### config.mk
export PLATFORM = asap7
export DESIGN_NAME = hazard_unit
export DESIGN_NICKNAME = d
export VERILOG_FILES = /design/src/rtl/cpu_types_pkg.sv /design/src/rtl/sat_counter.sv /design/src/rtl/hazard_unit.sv
export SDC_FILE = /design/constraint.sdc
export NUM_CORES = 1
export LEC_CHECK = 0
export ABC_AREA = 1
export BUFFER_PORTS_ARGS = -buffer_cell BUFx2_ASAP7_75t_R
export CAP_MARGIN = 10
export CORE_ASPECT_RATIO = 0.6
export CORE_MARGIN = 2.5
export CORE_UTILIZATION = 47
export CORNER = TC
export DETAILED_ROUTE_END_ITERATION = 12
export PLACE_DENSITY = 0.81
export SYNTH_ARGS = -nofsm -noshare
export SYNTH_HDL_FRONTEND = slang
export SYNTH_SLANG_ARGS = --single-unit
### constraint.sdc
# times in ps, capacitances in fF
create_clock -name CLK -period 755 [get_ports CLK]
set_input_delay 37.75 -clock CLK [delete_from_list [all_inputs] [get_ports CLK]]
set_output_delay 37.75 -clock CLK [all_outputs]
set_load 5 [all_outputs]
### src/rtl/cpu_types_pkg.sv
// rtl/cpu_types_pkg.sv - shared CPU types and pipeline-control helpers
package cpu_types_pkg;

  typedef logic [4:0] regbits_t;

  typedef enum logic [1:0] {
    RUN   = 2'd0,
    DWAIT = 2'd1,
    HALT  = 2'd2
  } hazard_state_t;

  typedef struct packed {
    logic pc_en;
    logic ifid_enable;
    logic ifid_flush;
    logic idex_enable;
    logic idex_flush;
    logic exmem_enable;
    logic exmem_flush;
    logic memwb_enable;
  } pipe_ctrl_t;

  // Rules applied once no data access is outstanding; the order is the priority.
  function automatic pipe_ctrl_t run_rules(input logic halt_mem, input logic branch,
                                           input logic lu, input logic ihit);
    pipe_ctrl_t c;
    c = '0;
    if (halt_mem) begin
      c.ifid_flush   = 1'b1;
      c.idex_flush   = 1'b1;
      c.exmem_flush  = 1'b1;
      c.memwb_enable = 1'b1;
    end else if (branch) begin
      c.pc_en        = 1'b1;
      c.ifid_flush   = 1'b1;
      c.idex_flush   = 1'b1;
      c.exmem_enable = 1'b1;
      c.memwb_enable = 1'b1;
    end else if (lu) begin
      c.idex_flush   = 1'b1;
      c.exmem_enable = 1'b1;
      c.memwb_enable = 1'b1;
    end else if (!ihit) begin
      c.ifid_flush   = 1'b1;
      c.idex_enable  = 1'b1;
      c.exmem_enable = 1'b1;
      c.memwb_enable = 1'b1;
    end else begin
      c.pc_en        = 1'b1;
      c.ifid_enable  = 1'b1;
      c.idex_enable  = 1'b1;
      c.exmem_enable = 1'b1;
      c.memwb_enable = 1'b1;
    end
    return c;
  endfunction

endpackage

### src/rtl/sat_counter.sv
// rtl/sat_counter.sv - saturating up-counter with synchronous active-low clear
module sat_counter #(
  parameter int W = 16
) (
  input  logic         CLK,
  input  logic         nRST,
  input  logic         inc,
  output logic [W-1:0] count
);

  always_ff @(posedge CLK) begin
    if (!nRST) begin
      count <= '0;
    end else if (inc && (count != {W{1'b1}})) begin
      count <= count + 1'b1;
    end
  end

endmodule

### src/rtl/hazard_unit.sv
// rtl/hazard_unit.sv - pipeline latch control: dmem waits, redirects, load-use, fetch misses, halt
module hazard_unit
  import cpu_types_pkg::*;
#(
  parameter int CNT_W = 16
) (
  input  logic             CLK,
  input  logic             nRST,
  input  logic             ihit,
  input  logic             dhit,
  input  logic             dmemREN_MEM,
  input  logic             dmemWEN_MEM,
  input  logic             halt_MEM,
  input  logic             memtoReg_EX,
  input  regbits_t         final_wsel_EX,
  input  regbits_t         rs_ID,
  input  regbits_t         rt_ID,
  input  logic             uses_rt_ID,
  input  logic             branch_taken_EX,
  output logic             pc_en,
  output logic             ifid_enable,
  output logic             ifid_flush,
  output logic             idex_enable,
  output logic             idex_flush,
  output logic             exmem_enable,
  output logic             exmem_flush,
  output logic             memwb_enable,
  output logic             halted,
  output logic [CNT_W-1:0] stall_cycles,
  output logic [CNT_W-1:0] redirects
);

  hazard_state_t state, next_state;
  pipe_ctrl_t    ctrl;
  logic          lu;
  logic          pend_miss;
  logic          rules_active;
  logic          stall_inc;
  logic          redirect_inc;

  assign lu = memtoReg_EX && (final_wsel_EX != '0) &&
              ((final_wsel_EX == rs_ID) || (uses_rt_ID && (final_wsel_EX == rt_ID)));
  assign pend_miss = (dmemREN_MEM || dmemWEN_MEM) && !dhit;

  // The normal rule set applies in RUN once no access is missing, and on the DWAIT exit cycle.
  assign rules_active = ((state == RUN) && !pend_miss) || ((state == DWAIT) && dhit);

  always_ff @(posedge CLK) begin
    if (!nRST) begin
      state <= RUN;
    end else begin
      state <= next_state;
    end
  end

  always_comb begin
    next_state = state;
    case (state)
      RUN: begin
        if (pend_miss)     next_state = DWAIT;
        else if (halt_MEM) next_state = HALT;
      end
      DWAIT: begin
        if (dhit) next_state = halt_MEM ? HALT : RUN;
      end
      HALT:    next_state = HALT;
      default: next_state = RUN;
    endcase
  end

  always_comb begin
    ctrl   = '0;
    halted = 1'b0;
    if (!nRST) begin
      ctrl.ifid_flush  = 1'b1;
      ctrl.idex_flush  = 1'b1;
      ctrl.exmem_flush = 1'b1;
    end else if (state == HALT) begin
      halted = 1'b1;
    end else if (rules_active) begin
      ctrl = run_rules(halt_MEM, branch_taken_EX, lu, ihit);
    end
  end

  assign pc_en        = ctrl.pc_en;
  assign ifid_enable  = ctrl.ifid_enable;
  assign ifid_flush   = ctrl.ifid_flush;
  assign idex_enable  = ctrl.idex_enable;
  assign idex_flush   = ctrl.idex_flush;
  assign exmem_enable = ctrl.exmem_enable;
  assign exmem_flush  = ctrl.exmem_flush;
  assign memwb_enable = ctrl.memwb_enable;

  assign stall_inc    = nRST && (state != HALT) && !ctrl.pc_en;
  assign redirect_inc = nRST && rules_active && !halt_MEM && branch_taken_EX;

  sat_counter #(.W(CNT_W)) u_stall_cnt (
    .CLK   (CLK),
    .nRST  (nRST),
    .inc   (stall_inc),
    .count (stall_cycles)
  );

  sat_counter #(.W(CNT_W)) u_redirect_cnt (
    .CLK   (CLK),
    .nRST  (nRST),
    .inc   (redirect_inc),
    .count (redirects)
  );

endmodule

Word level (Yosys, flattened, before mapping) --
Cells that the tools add are included.
Word-level totals: bits in registers 34, latch bits 0, RAM bits 0, memory bits (read-only) 0, input bits 25, output and inout port bits 41, memories kept 0
Cells by class: add/subtract/negate cells 2, $mul 0, div/mod/pow operators 0, magnitude comparators 0, eq/ne operators 9, shifts and indexed selects 0, multiplexer cells 31, bitwise operators 0, reductions and logical operators 23
Operators with widths (number):
- 16-bit by 1-bit adder with 16-bit output (second input constant) | 2
- 16-bit != test (second input constant) | 2
- 1-bit two-way mux | 19
- 2-bit two-way mux | 8
- 8-bit two-way mux | 2
- 1-bit logical AND | 13
- 5-bit equality test | 2
- 2-bit case mux with 3 select lines | 1
- 5-bit nonzero test | 1
- 1-bit logical NOT | 4
- 4-bit two-way mux | 1
- 2-bit != test (second input constant) | 2
- 1-bit logical OR | 3
- 3-bit != test (second input constant) | 1
- 2-bit by 1-bit equality test with 1-bit output (second input constant) | 1
- 2-bit equality test (second input constant) | 1
- 2-bit logical NOT | 1
- 2-bit AND reduction | 1

Logic depth before layout (Yosys ltp) --
depth in word-level cells 13, mapped depth 11

By module --
From an unflattened synthesis, not the netlist that was laid out.
Second synthesis, totals: cells, all modules 340, area total of the unflattened synthesis 37.908 µm²
Modules (own cells, without submodules):
- sat_counter | times used 2, cells an instance 138, area each 15.499 µm², sequential area each 4.666 µm²
- hazard_unit | times used 1, cells an instance 64, area each 6.911 µm², sequential area each 0.583 µm²

Worst setup path after synthesis --
Ideal clock, no wire load.
kind register to output, start point reg state[0], end point out pc_en, arrival 304.0 ps, data required time 717.2 ps, path slack 413.2 ps, cell stages (with the launch flop) 9, buffers on the path 1, path through DFFHQNx1 -> AND2x2 -> NAND2x2 -> AOI21x1 -> NAND2x2 -> NOR2x1 -> AOI21x1 -> BUFx3 -> INVx1
Between the ends: cells in the longest elaborated chain, start to end 6, elaborated cells between the ends (all ways) 9
RTL lines:
- from (decl) | line hazard_unit.sv:33 | hazard_state_t state, next_state;
- from (signal assigned) | line hazard_unit.sv:52 | state <= next_state;
- 2-bit by 1-bit equality test with 1-bit output or 2-bit logical NOT (tied branches) | line hazard_unit.sv:46 | assign rules_active = ((state == RUN) && !pend_miss) || ((state == DWAIT) && dhit);
- 1-bit logical AND | line hazard_unit.sv:46
- 1-bit logical OR | line hazard_unit.sv:46
- 8-bit two-way mux | line hazard_unit.sv:80 | end else if (rules_active) begin
- 8-bit two-way mux * | line hazard_unit.sv:78 | end else if (state == HALT) begin
- 2-bit two-way mux * | line hazard_unit.sv:74 | if (!nRST) begin
- to (decl) | line hazard_unit.sv:20 | output logic pc_en,
Every way passes the cells marked *; elsewhere a longest branch is shown, timed or not.

Worst setup path after layout --
start point reg state[0], end point reg u_redirect_cnt.count[7]
Between the ends: cells in the longest elaborated chain, start to end 7, elaborated cells between the ends (all ways) 9
RTL lines:
- 2-bit by 1-bit equality test with 1-bit output or 2-bit logical NOT (tied branches) | line hazard_unit.sv:46
- 1-bit logical AND | line hazard_unit.sv:46
- 1-bit logical OR * | line hazard_unit.sv:46
- 1-bit logical AND * (3 in series) | line hazard_unit.sv:95 | assign redirect_inc = nRST && rules_active && !halt_MEM && branch_taken_EX;
- 1-bit logical AND * | line sat_counter.sv:14 | end else if (inc && (count != {W{1'b1}})) begin
- to (signal assigned) | line sat_counter.sv:15 | count <= count + 1'b1;
- to (decl) | line sat_counter.sv:8 | output logic [W-1:0] count
Marks and branches as above. A chain may end at the register's enable or synchronous reset.

==> impl_metrics.env <==
export IMPL_critPathMaxFanout=22
export IMPL_power_leakage_uw=0.0394
export IMPL_reg2reg_setup_slack_ps=347
export IMPL_clk_pin_slew_ps=21
export IMPL_irDropWorstVdd_mv=0.869
export IMPL_rsz0062_at_grt="false"
export IMPL_synthArstFlopShare_pct=0
export IMPL_area_growth_syn_to_layout_pct=16.9
export IMPL_critPathCaptureType="register"
export IMPL_grt_pass1_vias=2537
export IMPL_synthFlopType="DFFHQNx1"
export IMPL_worst_ep_arrival_time_ps=452
export IMPL_htreeDepth=2
export IMPL_setup_worst_path_class="reg -> reg"
export IMPL_ys_seq_area_share_pct=26.8
export IMPL_grtUsageTotal_pct=4.96
export IMPL_drc_errors=0
export IMPL_drive_gt1_share_pct=35.6
export IMPL_fp_dieH_um=11.9
export IMPL_fin_ws_ps=347
export IMPL_clk_latency_ps=55
export IMPL_hp_start="halt_MEM"
export IMPL_vias_per_cell=6.20
export IMPL_clock_root_buffer="BUFx4"
export IMPL_firstDrtPassIters=3
export IMPL_numCtsBuffers=5
export IMPL_fin_crit_sh_pct=54.0
export IMPL_port_buffers=65
export IMPL_yosysUniqueCellTypes=25
export IMPL_synth_area_um2=37.0
export IMPL_final_common_cell="BUFx2"
export IMPL_antenna_left=0
export IMPL_start_kind="register"
export IMPL_p_per_area_nw_per_um2=2740
export IMPL_rows=24
export IMPL_hold_path_class="in -> reg"
export IMPL_cts_tree="done"
export IMPL_worstMarginPinSlew_ps=193
export IMPL_final_hold_viol_count=0
export IMPL_drt_total_wl_um=785
export IMPL_synth_net_count=339
export IMPL_antenna_cells=0
export IMPL_layout_nets=403
export IMPL_fmax_mhz=2450
export IMPL_ys_ff_latch=34
export IMPL_grt_first_pass_wirelength_um=1240
export IMPL_ff2ff_path_depth=10
export IMPL_period_needed_ps=408
export IMPL_postCtsSetupRepairBufs=0
export IMPL_fin_tns_setup_ps=0
export IMPL_grt_remaining_overflow=0
export IMPL_synth_cells=314
export IMPL_multi_input_area_um2=23.9
export IMPL_drv_cap=0
export IMPL_cp_endpoint="u_redirect_cnt.count[7]"
export IMPL_clkSinkCount=34
export IMPL_drtIter0Drc=36
export IMPL_holdBufCountCts=0
export IMPL_layout_common_cells="65 x BUFx2, 50 x INVx1, 34 x NOR2x1, 34 x DFFHQNx1, 33 x NAND2x1"
export IMPL_startpoint="state[0]"
export IMPL_max_slew_margin_rel_pct=39.7
export IMPL_wl_per_cell_um=1.84
export IMPL_register_area_um2=9.91
export IMPL_finalMaxSlewViolations=0
export IMPL_worstReg2RegEnd="u_redirect_cnt.count[7]"
export IMPL_place_ws_ps=271
export IMPL_io_pins=66
export IMPL_core_um2=73.8
export IMPL_grt_max_degree=23
export IMPL_avgSynthCellArea_um2=0.118
export IMPL_die_w_um=16.5
export IMPL_clock_skew_ps=3.44
export IMPL_clockBufferDepth=2
export IMPL_finalSetupViolCount=0
export IMPL_yosysWarnings=1
export IMPL_dieArea_um2=195
export IMPL_cts_resized=0
export IMPL_status="finished, final reports clean"
export IMPL_routabilityCongestion=0.529
export IMPL_dpl_hpwl_um=670
export IMPL_num_vias=2647
export IMPL_fillers=359
export IMPL_required_ps=799
export IMPL_r2r_start="state[0]"
export IMPL_initial_core_util_pct=50.1
[routing by layer]
metal | GRT usage [%] | wire length, um
M7 | 0 | 0
M6 | 0 | 0
M5 | 1.58 | 38
M4 | 3.38 | 115
M3 | 8.85 | 327
M2 | 10.5 | 304
[report_power, final]
| part | switching [uW] | internal [uW] |
|---|---|---|
| clock network | 18.9 | 15.5 |
| registers | 1.50 | 54.7 |
| logic | 17.3 | 10.8 |
[flip-flops by register name, summed over array words and instances, names as in the netlist]
signal and flops:
u_stall_cnt.count 16, state 2, u_redirect_cnt.count 16
[worst min-delay path by stage]
stage                                 end  slack [ps]  cells past startpoint
global placement    u_stall_cnt.count[15]          54                      1
global route                     state[1]          17                      2
CTS                              state[1]          18                      2
floorplan           u_stall_cnt.count[15]          52                      1
finish                           state[1]          19                      2
detailed placement  u_stall_cnt.count[15]          55                      1
[cell type report]
class                           count  share of cell area (%)
Clock buffer                        6                    1.45
Multi-Input combinational cell    218                    55.2
Tap cell                           48                    3.23
Inverter                           52                    5.36
Clock inverter                      2                   0.337
Timing Repair Buffer               67                    11.5
Sequential cell                    34                    22.9
[cells by family (layout without fill, tap and decap cells)]
kind of cell              count (synthesis)  in the layout  synth area share (%)
and+or+nand+nor                         123            123                  32.8
buffers and inverters                    62            127                  8.63
xor gates and xnor gates                 27             27                  11.7
DFF                                      34             34                  26.8
AOI/OAI and AO/OA                        68             68                  20.0
[cells in the mapped netlist (2+ instances only)]
library cell,instances,area (um2)
AND3x1,14,1.22
AND2x2,13,1.14
AOI21x1,23,2.68
NOR3x1,2,0.321
NAND2x2,3,0.437
BUFx3,5,0.437
BUFx2,4,0.292
OR3x1,7,0.612
OA21x2,11,1.12
INVx1,50,2.19
AND4x1,2,0.204
XOR2x2,26,4.17
NOR2x1,34,2.97
NAND3x1,12,1.92
NAND2x1,33,2.89
OAI21x1,19,2.22
DFFHQNx1,34,9.91
NOR2x2,3,0.437
AO21x1,13,1.14
[per-stage QoR]
stage                     util, %  power [uW]  instances  hold slack (ps)  instance area (um2)
after floorplan                 -        81.1        314             51.6                 37.0
after global placement       57.4        86.3        418             54.1                 42.4
after detailed placement     57.4        86.6        418             55.4                 42.4
after CTS                    58.4         119        426             17.9                 43.1
after global routing         58.6         122        427             17.4                 43.3
final                        58.6         119        427             19.4                 43.3
[critical path, stage by stage (launching register included)]
cell and delay, ps:
DFFHQNx1 73, AND2x2 33, NAND2x2 12, AOI21x1 30
NAND2x2 19, NOR2x1 18, INVx1 19, NOR2x1 92
INVx1 53, OA21x2 36, NOR2x1 10
(Power assumes the default switching activity.)
